Note: the PDK is modified. The flow below ran on ASAP7 with modified .lib files, in which the cells' delays, pin capacitances and power were randomly rescaled. The results are therefore not those of the original ASAP7. The other PDK files (.lef, .gds, wire RC) are unchanged.

[src/rtl/debounce_botao_pkg.sv]
// rtl/debounce_botao_pkg.sv - shared state encodings and debounce window defaults
package debounce_botao_pkg;

    localparam logic [1:0] IDLE      = 2'd0;
    localparam logic [1:0] ARMING    = 2'd1;
    localparam logic [1:0] PRESSED   = 2'd2;
    localparam logic [1:0] RELEASING = 2'd3;

    // Short window keeps simulation fast; board builds need 10 ms at 50 MHz.
    localparam int STABLE_CYCLES_SIM   = 4;
    localparam int STABLE_CYCLES_BOARD = 500000;

endpackage

[src/rtl/sync_2ff.sv]
// rtl/sync_2ff.sv - two-flop synchroniser for asynchronous external switch lines
module sync_2ff (
    input  logic clk,
    input  logic reset,
    input  logic d,
    output logic q
);

    logic sync_q1_q;
    logic sync_q2_q;

    always_ff @(posedge clk or posedge reset) begin
        if (reset) begin
            sync_q1_q <= 1'b0;
            sync_q2_q <= 1'b0;
        end else begin
            sync_q1_q <= d;
            sync_q2_q <= sync_q1_q;
        end
    end

    assign q = sync_q2_q;

endmodule

[src/rtl/debounce_botao.sv]
// rtl/debounce_botao.sv - button debouncer giving a clean level plus press/release pulses
module debounce_botao
    import debounce_botao_pkg::*;
#(
    parameter int STABLE_CYCLES = STABLE_CYCLES_SIM
) (
    input  logic clk,
    input  logic reset,
    input  logic press_raw,
    output logic press_clean,
    output logic press_pulse,
    output logic release_pulse
);

    localparam int CNT_W = $clog2(STABLE_CYCLES);
    localparam logic [CNT_W-1:0] CNT_LAST = CNT_W'(STABLE_CYCLES - 1);
    localparam logic [CNT_W-1:0] CNT_ONE  = CNT_W'(1);

    logic             sync_q;
    logic [1:0]       state_q, state_d;
    logic [CNT_W-1:0] cnt_q, cnt_d;
    logic             press_clean_q, press_clean_d;
    logic             press_pulse_q, press_pulse_d;
    logic             release_pulse_q, release_pulse_d;
    logic             cnt_done;

    sync_2ff u_sync (
        .clk   (clk),
        .reset (reset),
        .d     (press_raw),
        .q     (sync_q)
    );

    assign cnt_done = (cnt_q == CNT_LAST);

    always_ff @(posedge clk or posedge reset) begin
        if (reset) begin
            state_q         <= IDLE;
            cnt_q           <= '0;
            press_clean_q   <= 1'b0;
            press_pulse_q   <= 1'b0;
            release_pulse_q <= 1'b0;
        end else begin
            state_q         <= state_d;
            cnt_q           <= cnt_d;
            press_clean_q   <= press_clean_d;
            press_pulse_q   <= press_pulse_d;
            release_pulse_q <= release_pulse_d;
        end
    end

    always_comb begin
        state_d = state_q;
        case (state_q)
            IDLE:      if (sync_q) state_d = ARMING;
            ARMING: begin
                if (!sync_q)       state_d = IDLE;
                else if (cnt_done) state_d = PRESSED;
            end
            PRESSED:   if (!sync_q) state_d = RELEASING;
            RELEASING: begin
                if (sync_q)        state_d = PRESSED;
                else if (cnt_done) state_d = IDLE;
            end
            default:   state_d = IDLE;
        endcase
    end

    // The counter restarts on every state change, so it can never pass CNT_LAST.
    always_comb begin
        cnt_d           = '0;
        press_clean_d   = 1'b0;
        press_pulse_d   = 1'b0;
        release_pulse_d = 1'b0;
        case (state_q)
            IDLE: begin
                cnt_d = sync_q ? CNT_ONE : '0;
            end
            ARMING: begin
                if (sync_q && cnt_done) begin
                    press_clean_d = 1'b1;
                    press_pulse_d = 1'b1;
                end else if (sync_q) begin
                    cnt_d = cnt_q + CNT_ONE;
                end
            end
            PRESSED: begin
                press_clean_d = 1'b1;
                cnt_d         = sync_q ? '0 : CNT_ONE;
            end
            RELEASING: begin
                press_clean_d = 1'b1;
                if (!sync_q && cnt_done) begin
                    press_clean_d   = 1'b0;
                    release_pulse_d = 1'b1;
                end else if (!sync_q) begin
                    cnt_d = cnt_q + CNT_ONE;
                end
            end
            default: begin
                cnt_d = '0;
            end
        endcase
    end

    assign press_clean   = press_clean_q;
    assign press_pulse   = press_pulse_q;
    assign release_pulse = release_pulse_q;

endmodule

[config.mk]
export PLATFORM = asap7
export DESIGN_NAME = debounce_botao
export DESIGN_NICKNAME = d
export VERILOG_FILES = /design/src/rtl/debounce_botao_pkg.sv /design/src/rtl/sync_2ff.sv /design/src/rtl/debounce_botao.sv
export SDC_FILE = /design/constraint.sdc
export NUM_CORES = 1
export LEC_CHECK = 0
export ABC_AREA = 1
export CAP_MARGIN = 30
export CORE_AREA = 2 2 6.1 6.3
export CORNER = TC
export CTS_CLUSTER_DIAMETER = 5
export DETAILED_ROUTE_END_ITERATION = 12
export DIE_AREA = 0 0 8.1 8.3
export DONT_BUFFER_PORTS = 1
export GPL_TIMING_DRIVEN = 0
export PLACE_DENSITY = 0.62
export SYNTH_ARGS = -nofsm -noshare
export SYNTH_HDL_FRONTEND = slang
export SYNTH_SLANG_ARGS = --single-unit
export TC_NLDM_LIB_FILES = /design/modified/asap7sc7p5t_AO_RVT_TT_nldm_211120.lib /design/modified/asap7sc7p5t_INVBUF_RVT_TT_nldm_220122.lib /design/modified/asap7sc7p5t_OA_RVT_TT_nldm_211120.lib /design/modified/asap7sc7p5t_SIMPLE_RVT_TT_nldm_211120.lib /design/modified/asap7sc7p5t_SEQ_RVT_TT_nldm_220123.lib
[constraint.sdc]
# times in ps, capacitances in fF
create_clock -name clk -period 150 [get_ports clk]
set_input_delay 22.5 -clock clk [delete_from_list [all_inputs] [get_ports clk]]
set_output_delay 22.5 -clock clk [all_outputs]
set_load 1 [all_outputs]
[asap7_excerpts/config.mk]
# Some lines of asap7/config.mk
# A value set with ?= is a default, which the design's own settings replace.
export DONT_USE_CELLS          = *x1p*_ASAP7* *xp*_ASAP7*
export DONT_USE_CELLS          += SDF* ICG*
export IO_PLACER_H             ?= M4
export IO_PLACER_V             ?= M5
export PLACE_DENSITY ?= 0.60
export MIN_ROUTING_LAYER       ?= M2
export MIN_CLK_ROUTING_LAYER   ?= M4
export MAX_ROUTING_LAYER       ?= M7
[asap7_excerpts/tech.lef]
# Some lines of asap7/lef/asap7_tech_1x_201209.lef
LAYER M1
  TYPE ROUTING ;
  DIRECTION VERTICAL ;
  PITCH 0.036 ;
  WIDTH 0.018 ;
END M1
LAYER M2
  TYPE ROUTING ;
  DIRECTION HORIZONTAL ;
  WIDTH 0.018 ;
  PITCH 0.045 0.036 ;
END M2
LAYER M3
  TYPE ROUTING ;
  DIRECTION VERTICAL ;
  PITCH 0.036 ;
  WIDTH 0.018 ;
END M3
LAYER M4
  TYPE ROUTING ;
  DIRECTION HORIZONTAL ;
  PITCH 0.048 ;
  WIDTH 0.024 ;
END M4
LAYER M5
  TYPE ROUTING ;
  DIRECTION VERTICAL ;
  PITCH 0.048 ;
  WIDTH 0.024 ;
END M5
LAYER M6
  TYPE ROUTING ;
  DIRECTION HORIZONTAL ;
  PITCH 0.064 ;
  WIDTH 0.032 ;
END M6
LAYER M7
  TYPE ROUTING ;
  DIRECTION VERTICAL ;
  PITCH 0.064 ;
  WIDTH 0.032 ;
  TYPE ROUTING ;
  DIRECTION VERTICAL ;
END M7
# Some lines of asap7/lef/asap7sc7p5t_28_R_1x_220121a.lef
SITE asap7sc7p5t
  CLASS CORE ;
  SIZE 0.054 BY 0.270 ;
END asap7sc7p5t
[asap7_excerpts/setRC.tcl]
# Some lines of asap7/setRC.tcl
# Resistance in kohm and capacitance in fF, per um of wire. Final timing uses extracted values instead.
set_layer_rc -layer M2 -resistance 4.62311E-02 -capacitance 1.84542E-01
set_layer_rc -layer M3 -resistance 3.63251E-02 -capacitance 1.53955E-01
set_layer_rc -layer M4 -resistance 2.03083E-02 -capacitance 1.89434E-01
set_layer_rc -layer M5 -resistance 1.93005E-02 -capacitance 1.71593E-01
set_layer_rc -layer M6 -resistance 1.18619E-02 -capacitance 1.76146E-01
set_layer_rc -layer M7 -resistance 1.25311E-02 -capacitance 1.47030E-01
set_wire_rc -signal -resistance 3.23151E-02 -capacitance 1.73323E-01
set_wire_rc -clock -resistance 5.13971E-02 -capacitance 1.44549E-01
[asap7_excerpts/modified/cells.lib]
/* modified .lib (not the original values) */
/* An excerpt, not the whole library; the values are the modified ones that the flow read. Cells:
   for some kinds of gate, the type with the most instances after synthesis of the first run. It
   also covers part of the worst setup path after synthesis of the first run. Some of that path's
   arcs have their delay table, with only the index points near the path's slews and loads. The
   other tables are samples, cut to their first index points. All files have the units and
   conditions of the first. Everything else is left out. */
/* /design/modified/asap7sc7p5t_INVBUF_RVT_TT_nldm_220122.lib (modified) */
library (asap7sc7p5t_INVBUF_RVT_TT_nldm_211120) {
  delay_model : table_lookup;
  capacitive_load_unit (1,ff);
  leakage_power_unit : "1pW";
  time_unit : "1ps";
  voltage_unit : "1V";
  input_threshold_pct_fall : 50;
  input_threshold_pct_rise : 50;
  nom_voltage : 0.7;
  output_threshold_pct_fall : 50;
  output_threshold_pct_rise : 50;
  slew_lower_threshold_pct_fall : 10;
  slew_lower_threshold_pct_rise : 10;
  slew_upper_threshold_pct_fall : 90;
  slew_upper_threshold_pct_rise : 90;
  lu_table_template (delay_template_7x7_x1) {
    variable_1 : input_net_transition;
    variable_2 : total_output_net_capacitance;
  }
  power_lut_template (power_template_7x7_x1) {
    variable_1 : input_transition_time;
    variable_2 : total_output_net_capacitance;
  }
  cell (INVx1_ASAP7_75t_R) {
    area : 0.04374;
    leakage_power () {
      value : 21.9983;
    }
    pin (Y) {
      direction : output;
      function : "!A";
      max_capacitance : 46.08;
      timing () {
        related_pin : "A";
        timing_sense : negative_unate;
        timing_type : combinational;
        cell_rise (delay_template_7x7_x1) {
          index_1 ("5, 10");
          index_2 ("0.72, 1.44, 2.88");
          values ( \
            "5.45665, 7.77459, 12.3046", \
            "6.87249, 9.17656, 13.6772" \
          );
        }
      }
      internal_power () {
        related_pin : "A";
        rise_power (power_template_7x7_x1) {
          index_1 ("5, 10");
          index_2 ("0.72, 1.44, 2.88");
          values ( \
            "0.124008, 0.127252, 0.129444", \
            "0.118562, 0.121623, 0.12256" \
          );
        }
      }
    }
    pin (A) {
      direction : input;
      capacitance : 0.737714;
      rise_capacitance : 0.737714;
      fall_capacitance : 0.73738;
    }
  }
}
/* /design/modified/asap7sc7p5t_SIMPLE_RVT_TT_nldm_211120.lib (modified) */
library (asap7sc7p5t_SIMPLE_RVT_TT_nldm_211120) {
  lu_table_template (delay_template_7x7_x1) {
    variable_1 : input_net_transition;
    variable_2 : total_output_net_capacitance;
  }
  power_lut_template (power_template_7x7_x1) {
    variable_1 : input_transition_time;
    variable_2 : total_output_net_capacitance;
  }
  cell (AND2x4_ASAP7_75t_R) {
    area : 0.1458;
    leakage_power () {
      value : 185.735;
    }
    pin (Y) {
      direction : output;
      function : "(A * B)";
      max_capacitance : 184.32;
    }
    pin (A) {
      direction : input;
      capacitance : 0.971679;
      rise_capacitance : 0.971679;
      fall_capacitance : 0.950133;
    }
    pin (B) {
      direction : input;
      capacitance : 0.937096;
      rise_capacitance : 0.936177;
      fall_capacitance : 0.937096;
    }
  }
  cell (AND3x2_ASAP7_75t_R) {
    area : 0.10206;
    pin (Y) {
      direction : output;
      function : "(A * B * C)";
      max_capacitance : 92.16;
      timing () {
        related_pin : "A";
        timing_sense : positive_unate;
        timing_type : combinational;
        cell_rise (delay_template_7x7_x1) {
          index_1 ("10, 20");
          index_2 ("1.44, 2.88, 5.76");
          values ( \
            "14.1113, 16.2813, 19.8055", \
            "15.5355, 17.6404, 21.1467" \
          );
        }
      }
    }
    pin (A) {
      direction : input;
      capacitance : 0.560935;
      rise_capacitance : 0.559708;
      fall_capacitance : 0.560935;
    }
    pin (B) {
      direction : input;
      capacitance : 0.523265;
      rise_capacitance : 0.523265;
      fall_capacitance : 0.512401;
    }
    pin (C) {
      direction : input;
      capacitance : 0.554908;
      rise_capacitance : 0.554908;
      fall_capacitance : 0.543273;
    }
  }
  cell (NAND2x1_ASAP7_75t_R) {
    area : 0.08748;
    leakage_power () {
      value : 69.339;
    }
    pin (Y) {
      direction : output;
      function : "(!A) + (!B)";
      max_capacitance : 46.08;
      timing () {
        related_pin : "A";
        timing_sense : negative_unate;
        timing_type : combinational;
        cell_rise (delay_template_7x7_x1) {
          index_1 ("5, 10");
          index_2 ("0.72, 1.44, 2.88");
          values ( \
            "5.08478, 6.53724, 9.37017", \
            "5.92532, 7.42546, 10.2489" \
          );
        }
      }
    }
    pin (A) {
      direction : input;
      capacitance : 1.26743;
      rise_capacitance : 1.26743;
      fall_capacitance : 1.22108;
    }
    pin (B) {
      direction : input;
      capacitance : 1.26762;
      rise_capacitance : 1.26572;
      fall_capacitance : 1.26762;
    }
  }
  cell (NOR2x1_ASAP7_75t_R) {
    area : 0.08748;
    leakage_power () {
      value : 58.2646;
    }
    pin (Y) {
      direction : output;
      function : "(!A * !B)";
      max_capacitance : 46.08;
      internal_power () {
        related_pin : "B";
        rise_power (power_template_7x7_x1) {
          index_1 ("5, 10");
          index_2 ("0.72, 1.44, 2.88");
          values ( \
            "0.212115, 0.216272, 0.21926", \
            "0.205391, 0.211787, 0.213561" \
          );
        }
      }
    }
    pin (A) {
      direction : input;
      capacitance : 1.1015;
      rise_capacitance : 1.06012;
      fall_capacitance : 1.1015;
    }
    pin (B) {
      direction : input;
      capacitance : 1.1189;
      rise_capacitance : 1.1189;
      fall_capacitance : 1.11618;
    }
  }
  cell (NOR3x1_ASAP7_75t_R) {
    area : 0.16038;
    pin (Y) {
      direction : output;
      function : "(!A * !B * !C)";
      max_capacitance : 46.08;
      timing () {
        related_pin : "B";
        timing_sense : negative_unate;
        timing_type : combinational;
        cell_rise (delay_template_7x7_x1) {
          index_1 ("40, 80");
          index_2 ("1.44, 2.88");
          values ( \
            "10.8428, 14.1531", \
            "13.3099, 17.458" \
          );
        }
      }
    }
    pin (A) {
      direction : input;
      capacitance : 1.44742;
      rise_capacitance : 1.44742;
      fall_capacitance : 1.44404;
    }
    pin (B) {
      direction : input;
      capacitance : 1.40603;
      rise_capacitance : 1.34967;
      fall_capacitance : 1.40603;
    }
    pin (C) {
      direction : input;
      capacitance : 1.35872;
      rise_capacitance : 1.29641;
      fall_capacitance : 1.35872;
    }
  }
  cell (TIEHIx1_ASAP7_75t_R) {
    area : 0.04374;
    leakage_power () {
      value : 0.569941;
    }
    pin (H) {
      direction : output;
      function : "1";
    }
  }
  cell (XNOR2x1_ASAP7_75t_R) {
    area : 0.17496;
    leakage_power () {
      value : 169.614;
    }
    pin (Y) {
      direction : output;
      function : "(A * B) + (!A * !B)";
      max_capacitance : 46.08;
      timing () {
        related_pin : "A";
        timing_sense : positive_unate;
        timing_type : combinational;
        when : "B";
        cell_rise (delay_template_7x7_x1) {
          index_1 ("5, 10");
          index_2 ("0.72, 1.44, 2.88");
          values ( \
            "12.008, 13.3617, 15.5217", \
            "12.9023, 14.1964, 16.4061" \
          );
        }
      }
    }
    pin (A) {
      direction : input;
      capacitance : 1.79308;
      rise_capacitance : 1.7539;
      fall_capacitance : 1.79308;
    }
    pin (B) {
      direction : input;
      capacitance : 1.78929;
      rise_capacitance : 1.77642;
      fall_capacitance : 1.78929;
    }
  }
}
/* /design/modified/asap7sc7p5t_SEQ_RVT_TT_nldm_220123.lib (modified) */
library (asap7sc7p5t_SEQ_RVT_TT_nldm_220123) {
  lu_table_template (delay_template_7x7) {
    variable_1 : input_net_transition;
    variable_2 : total_output_net_capacitance;
  }
  power_lut_template (passive_power_template_7x1) {
    variable_1 : input_transition_time;
  }
  cell (DFFASRHQNx1_ASAP7_75t_R) {
    area : 0.37908;
    leakage_power () {
      value : 132.735;
    }
    pin (QN) {
      direction : output;
      function : "IQN";
      max_capacitance : 46.08;
      timing () {
        related_pin : "CLK";
        timing_sense : non_unate;
        timing_type : rising_edge;
        cell_fall (delay_template_7x7) {
          index_1 ("5, 10, 20");
          index_2 ("1.44, 2.88, 5.76");
          values ( \
            "51.157, 59.1502, 70.9679", \
            "52.675, 60.672, 72.4896", \
            "55.6309, 63.6295, 75.4492" \
          );
        }
      }
    }
    pin (CLK) {
      direction : input;
      capacitance : 0.64343;
      rise_capacitance : 0.64343;
      fall_capacitance : 0.640923;
      internal_power () {
        when : "(!D * !RESETN * !SETN * !QN)";
        rise_power (passive_power_template_7x1) {
          index_1 ("5, 10");
          values ( \
            "0.208271, 0.206004" \
          );
        }
      }
    }
    pin (D) {
      direction : input;
      capacitance : 0.780734;
      rise_capacitance : 0.780734;
      fall_capacitance : 0.776669;
    }
    pin (RESETN) {
      direction : input;
      capacitance : 1.02831;
      rise_capacitance : 1.02831;
      fall_capacitance : 1.02488;
    }
    pin (SETN) {
      direction : input;
      capacitance : 1.50044;
      rise_capacitance : 1.49736;
      fall_capacitance : 1.50044;
    }
    ff (IQN,IQNN) {
      clear : "!SETN";
      clocked_on : "CLK";
      next_state : "!D";
      preset : "!RESETN";
    }
  }
}
The following results are with the modified .lib, not the original.
== Cells and area after synthesis of the first run, for the excerpt's cell types ==
Instances and area
  NOR2x1: number 10, area of all instances 0.875 sq um
  DFFASRHQNx1: number 9, area of all instances 3.412 sq um
  INVx1: number 6, area of all instances 0.262 sq um
  NAND2x1: number 2, area of all instances 0.175 sq um
  XNOR2x1: number 1, area of all instances 0.175 sq um
  NOR3x1: number 1, area of all instances 0.160 sq um
  AND2x4: number 1, area of all instances 0.146 sq um
  AND3x2: number 1, area of all instances 0.102 sq um
  TIEHIx1: number 1, area of all instances 0.044 sq um
  types not in the excerpt (2): number 2, area of all instances 0.146 sq um
  all cells: number 34, area of all instances 5.497 sq um

== Cell delays on the worst setup path before layout of the first run ==
OpenSTA, ideal clock, no wires.
Launch
  path type: reg2reg
  clock arrival at the launching flip-flop: 0.0 ps
Arcs
  DFFASRHQNx1: arc CLK to QN, transitions rise to fall, input slew 0.0 ps, load capacitance 4.89 fF, cell delay 65.9 ps, arrival at the output 65.9 ps
  NOR3x1: arc B to Y, transitions fall to rise, input slew 44.8 ps, load capacitance 2.74 fF, cell delay 14.2 ps, arrival at the output 80.1 ps
  AND3x2: arc A to Y, transitions rise to rise, input slew 18.0 ps, load capacitance 0.78 fF, cell delay 14.3 ps, arrival at the output 94.4 ps
End of the path
  arrival: 94.4 ps
  data required time: 133.9 ps
  path slack: 39.5 ps

The following results are with the modified .lib, not the original.
==> results of run 1 <==
-- state kept, by name (all words and copies together), names as in the netlist --
signal / flops
u_sync.sync_q1_q: 1
release_pulse: 1
press_pulse: 1
u_sync.q: 1
press_clean: 1
state_q: 2
cnt_q: 2
-- worst paths after layout --
kind | depth (start not counted) | slack [ps] | from | to
max | 3 | 32 | cnt_q[0]$_DFF_PP0_ | state_q[1]$_DFFE_PP0P_
min | 2 | 5 | press_raw | u_sync.sync_q1_q$_DFF_PP0_
max reg2reg | 3 | 32 | cnt_q[0]$_DFF_PP0_ | state_q[1]$_DFFE_PP0P_
min reg2reg | 1 | 43 | u_sync.sync_q1_q$_DFF_PP0_ | u_sync.q$_DFF_PP0_
max in group asynchronous | 2 | 124 | reset | press_clean$_DFF_PP0_
min in group asynchronous | 2 | 8 | reset | u_sync.sync_q1_q$_DFF_PP0_
-- worst max-delay path: stages, from the launching register on --
cell,delay [ps]
DFFASRHQNx1,72
NOR3x1,15
NOR2x1,9
NOR2x1,6
-- placed cells by master (no fill, tap or decap) --
cell type,instances
NOR2x1,10
DFFASRHQNx1,9
TIEHIx1,9
INVx1,7
BUFx2,6
NAND2x1,2
NOR3x1,1
XNOR2x1,1
INVx2,1
AND2x4,1
AND3x2,1
AND3x1,1
-- through the flow --
step,power (mW),worst slack (ps),utilization (%),cell area [µm²]
global route,0.228,29.1,44.5,7.20
detailed placement,0.169,35.9,41.5,6.72
global placement,0.168,36.0,41.5,6.72
floorplan,0.162,39.5,-,5.85
finish,0.218,32.2,44.5,7.20
CTS,0.220,32.2,44.5,7.20
-- layout make-up --
cell class                 count  share of cell area [%]
tie                            9                    5.47
clock inverter                 1                   0.607
sequential                     9                    47.4
timing repair buffer           3                    3.04
inverter                       7                    4.45
tap                           30                    12.1
multi-input combinational     17                    23.9
clock buffer                   3                    3.04
-- synthesized netlist by cell type --
master and n:
AND3x1 1, NOR3x1 1, NOR2x1 10, INVx1 6, NAND2x1 2, INVx2 1, TIEHIx1 1, DFFASRHQNx1 9
AND2x4 1, XNOR2x1 1, AND3x2 1
-- power breakdown --
part	switching [mW]	internal, mW	leakage (nW)
clock	0.0306	0.0193	0.0847
combinational	0.0444	0.0244	1.04
sequential	0.0286	0.0711	0.693
-- cells by family (layout without fill, tap and decap cells) --
kind of cell           count (synthesis)  count (layout)  share of synthesized area (%)
XOR/XNOR                               1               1                           3.18
other                                  1               9                          0.796
buffers and inverters                  7              14                           5.84
AND/OR/NAND/NOR                       16              16                           28.1
flip-flops                             9               9                           62.1
-- per-layer routing --
metal | global-route usage (%) | wire length (µm)
M7 | 0 | 0
M6 | 0 | 0
M5 | 0.933 | 2
M4 | 1.38 | 10
M3 | 2.51 | 27
M2 | 2.77 | 27
-- what timing repair did --
action	4_1_cts	5_1_grt
endpoints found under the hold margin	10	0
hold buffers	3	0
setup endpoints to repair	0	0
==> reports/qor.txt, run 1 <==
Multi-input gate area - 1.72 µm²
GRT Resource Usage Total - 1.52%
Final setup viols - 0
Fraction of layout cells with a size suffix above 1 - 18.4%
Worst-Skew Late Latency - 27 ps
PortBufs - 0
Post-cts resize count - 0
Critical path fanouts, max - 4
Synth Register Bits - 9
Die width - 8.10 µm
Status - complete, no violations
Worst vdd ir - 0.00599 V
First-pass GRT wire length - 121 µm
Clock skew - 1.80 ps
Placed cells - 72
Finished Layout Cells - 79
Global route overflow - 0
Warnings from Yosys - 1
Worst-Margin Slew - 78.0 ps
Area growth syn-to-layout - 31.0%
Routed WL - 68 µm
Crit path kind - reg2reg
# DRC - 0
Largest net degree at the start of global routing - 10
Post-CTS Setup Bufs - 0
Post-synthesis cell type count - 11
Setup TNS Final - 0 ps
Crit path DAT - 129 ps
Clock buffer count from CTS - 3
Antenna cells - 0
Detailed Routing Iterations Pass 1 - 2
Synth Instances - 34
Maximum clock insertion buffer count - 2
Die footprint - 67.2 µm²
Clock period minus worst slack - 118 ps
Vias in the first global route - 297
Clk slew on worst S/H paths - 14 ps
Core Region - 16.2 µm²
Reg area - 3.41 µm²
Max cap viols - 0
Share of the synthesized area in the top cell type - 62.1%
Pwr per Cell Area - 30,300 mW/mm²
Fillcell total - 87
Static Leak - 1.82 nW
Worst hold slack - 5.27 ps
Synthesized area - 5.50 µm²
Site Rows - 15
Layout net count - 53
Via-to-Cell Ratio - 3.54
CP required - 161 ps
Post-synthesis sequential area ratio - 62.1%
Root Buffer - BUFx2
Final Cycle Share - 78.6%
Slew headroom - 75.6%
F_max - 8490 MHz
Mean Syn Cell Area - 0.162 µm²
Clock sink count - 9
I/O pins - 6
Avg WL per Cell - 0.861 µm
CTS tree - built
Antenna-violating nets left - 0
Unrepaired setup endpoints after global routing - no
DR vias - 280
Slew Limit Fails - 0
Initial core utilization - 34.0%
Area contributors post-synth - DFFASRHQNx1 (62%), NOR2x1 (16%), INVx1 (4.8%)
Die H - 8.30 µm
CP endpoint kind - register
Largest area contributor in the netlist - DFFASRHQNx1
HPWL Detailed - 54 µm
Final hold violation count - 0
Min-delay worst type - in2reg
Detailed Route Iter0 Violations - 1
RePlAce Congestion - 0.489
CTS H-tree depth - 1
Startpoint Class - register
Note: power is estimated with default switching activity, not from simulation.
==> run 2, diff against run 1 <==
==> constraint.sdc (replaced) <==
# times in ps, capacitances in fF
create_clock -name clk -period 115 [get_ports clk]
set_input_delay 17.25 -clock clk [delete_from_list [all_inputs] [get_ports clk]]
set_output_delay 17.25 -clock clk [all_outputs]
set_load 1 [all_outputs]
The following results are with the modified .lib, not the original.
==> run 2 against run 1 <==
  * Non-clock buffer count increased by 3
  * Sequential cell count stayed put
  * Largest cell class unchanged
  * Hold slack got worse by 2.1 ps
  * Utilization up 1.5 points
  * Maximum frequency rose by 4.6%
  * Final area is 3.4% higher
  * Total power grew 38%
  * Wire length grew 5.9%
  * Via count increased by 5.7%
==> reports/qor.txt, run 2 (synthesis gave the netlist of run 1 again) <==
Crit Reg-Reg Startpoint - state_q[0]$_DFFE_PP0P_
Detailed Routing Iterations Pass 1 - 2
Clock period minus worst slack - 113 ps
CTS tree - built
# DRC - 0
R2R cell count - 4
Routed WL - 72 µm
Min-delay worst type - in2async
Most frequent cells in the layout - NOR2x1 (10), DFFASRHQNx1 (9), TIEHIx1 (9)
Clock skew - 1.80 ps
Clock buffer count from CTS - 3
Area growth syn-to-layout - 35.5%
DR vias - 296
Final Cycle Share - 98.0%
Final worst slack - 2.32 ps
Avg WL per Cell - 0.878 µm
M3 WL post-DR - 31 µm
Vias in the first global route - 311
F_max - 8870 MHz
Crit path DAT - 126 ps
Max cap viols - 0
Die footprint - 67.2 µm²
PortBufs - 0
Core Region - 16.2 µm²
Via-to-Cell Ratio - 3.61
Unrepaired setup endpoints after global routing - no
Global route overflow - 0
GRT Resource Usage Total - 1.63%
Detailed Route Iter0 Violations - 5
Setup TNS Final - 0 ps
M4 routed WL - 11 µm
Site Rows - 15
Die H - 8.30 µm
Crit path kind - reg2reg
Initial core utilization - 34.0%
Post-cts resize count - 0
Top flop regs - cnt_q (2), state_q (2)
CTS H-tree depth - 1
Worst vdd ir - 0.00820 V
Pwr per Cell Area - 40,500 mW/mm²
Final hold violation count - 0
Final setup viols - 0
Routed length on M2 - 26 µm
Slew Limit Fails - 0
CP endpoint kind - register
Root Buffer - BUFx2
Slew headroom - 75.2%
Reg area - 3.41 µm²
Status - complete, no violations
Maximum clock insertion buffer count - 2
Critical path fanouts, max - 3
Startpoint Class - register
Place WS - 0.880 ps
Multi-input gate area - 1.72 µm²
Most common cell after layout, fill and taps aside - NOR2x1
First-pass GRT wire length - 131 µm
Layout net count - 56
Clk slew on worst S/H paths - 14 ps
Antenna cells - 0
Clock sink count - 9
I/O pins - 6
CP required - 128 ps
HPWL Detailed - 54 µm
Antenna-violating nets left - 0
Worst-Skew Late Latency - 27 ps
Total Power - 0.301 mW
FF-to-FF End - cnt_q[1]$_DFF_PP0_
Fraction of layout cells with a size suffix above 1 - 23.1%
Largest net degree at the start of global routing - 10
Die width - 8.10 µm
Static Leak - 1.92 nW
RePlAce Congestion - 0.489
Fillcell total - 82
Worst-Margin Slew - 79.2 ps
Flop2flop setup slack - 2 ps
-- run 2: changes by cell type in the layout (fill, tap and decap cells not counted), sizes merged --
cell,previous run,this run
BUF,6,9
-- run 2: routing by layer --
metal  part of all wire (%)  GRT usage, %  vias up
M7                        0             0        -
M6                        0             0        0
M5                      2.8         0.933        0
M3                       43          2.88       16
M4                       15          1.44        5
M2                       36          2.88      154
M1                        -             -      121
-- run 2: critical path: stages (launching register included) --
cell and delay (ps):
DFFASRHQNx1 64, BUFx3 19, NOR2x1 6, NAND2x1 4, NOR2x1 4
-- run 2: what timing repair did --
item	in CTS	in global routing
hold endpoints to repair	10	0
setup endpoints to repair	3	0
setup buffers	2	0
hold buffers	4	0
-- run 2: final cells by class --
| class | instances | share of cell area, % |
|---|---|---|
| clock buffer | 3 | 2.94 |
| clock inverter | 1 | 0.587 |
| inverter | 7 | 4.31 |
| multi-input combinational | 17 | 23.1 |
| sequential | 9 | 45.8 |
| tap | 30 | 11.7 |
| tie | 9 | 5.28 |
| timing repair buffer | 6 | 6.26 |
-- run 2: worst max path at each step --
stage,start,end
finish,state_q[0]$_DFFE_PP0P_,cnt_q[1]$_DFF_PP0_
global route,state_q[0]$_DFFE_PP0P_,cnt_q[1]$_DFF_PP0_
CTS,state_q[0]$_DFFE_PP0P_,cnt_q[1]$_DFF_PP0_
detailed placement,cnt_q[0]$_DFF_PP0_,state_q[1]$_DFFE_PP0P_
global placement,cnt_q[0]$_DFF_PP0_,state_q[1]$_DFFE_PP0P_
floorplan,cnt_q[0]$_DFF_PP0_,press_pulse$_DFF_PP0_
-- run 2: through the flow --
stage | hold WS (ps) | utilization [%] | std cells | instance area [µm²]
CTS | 3.28 | 46.0 | 82 | 7.45
detailed placement | 8.23 | 41.5 | 72 | 6.72
global placement | 8.20 | 41.5 | 72 | 6.72
finish | 3.17 | 46.0 | 82 | 7.45
global route | 4.37 | 46.0 | 82 | 7.45
floorplan | 8.12 | - | 42 | 5.85
-- run 2: power by group --
group	switching, mW	total, mW	internal [mW]	leakage (nW)
sequential	0.0256	0.118	0.0927	0.693
combinational	0.0747	0.118	0.0436	1.14
clock	0.0398	0.0649	0.0251	0.0847
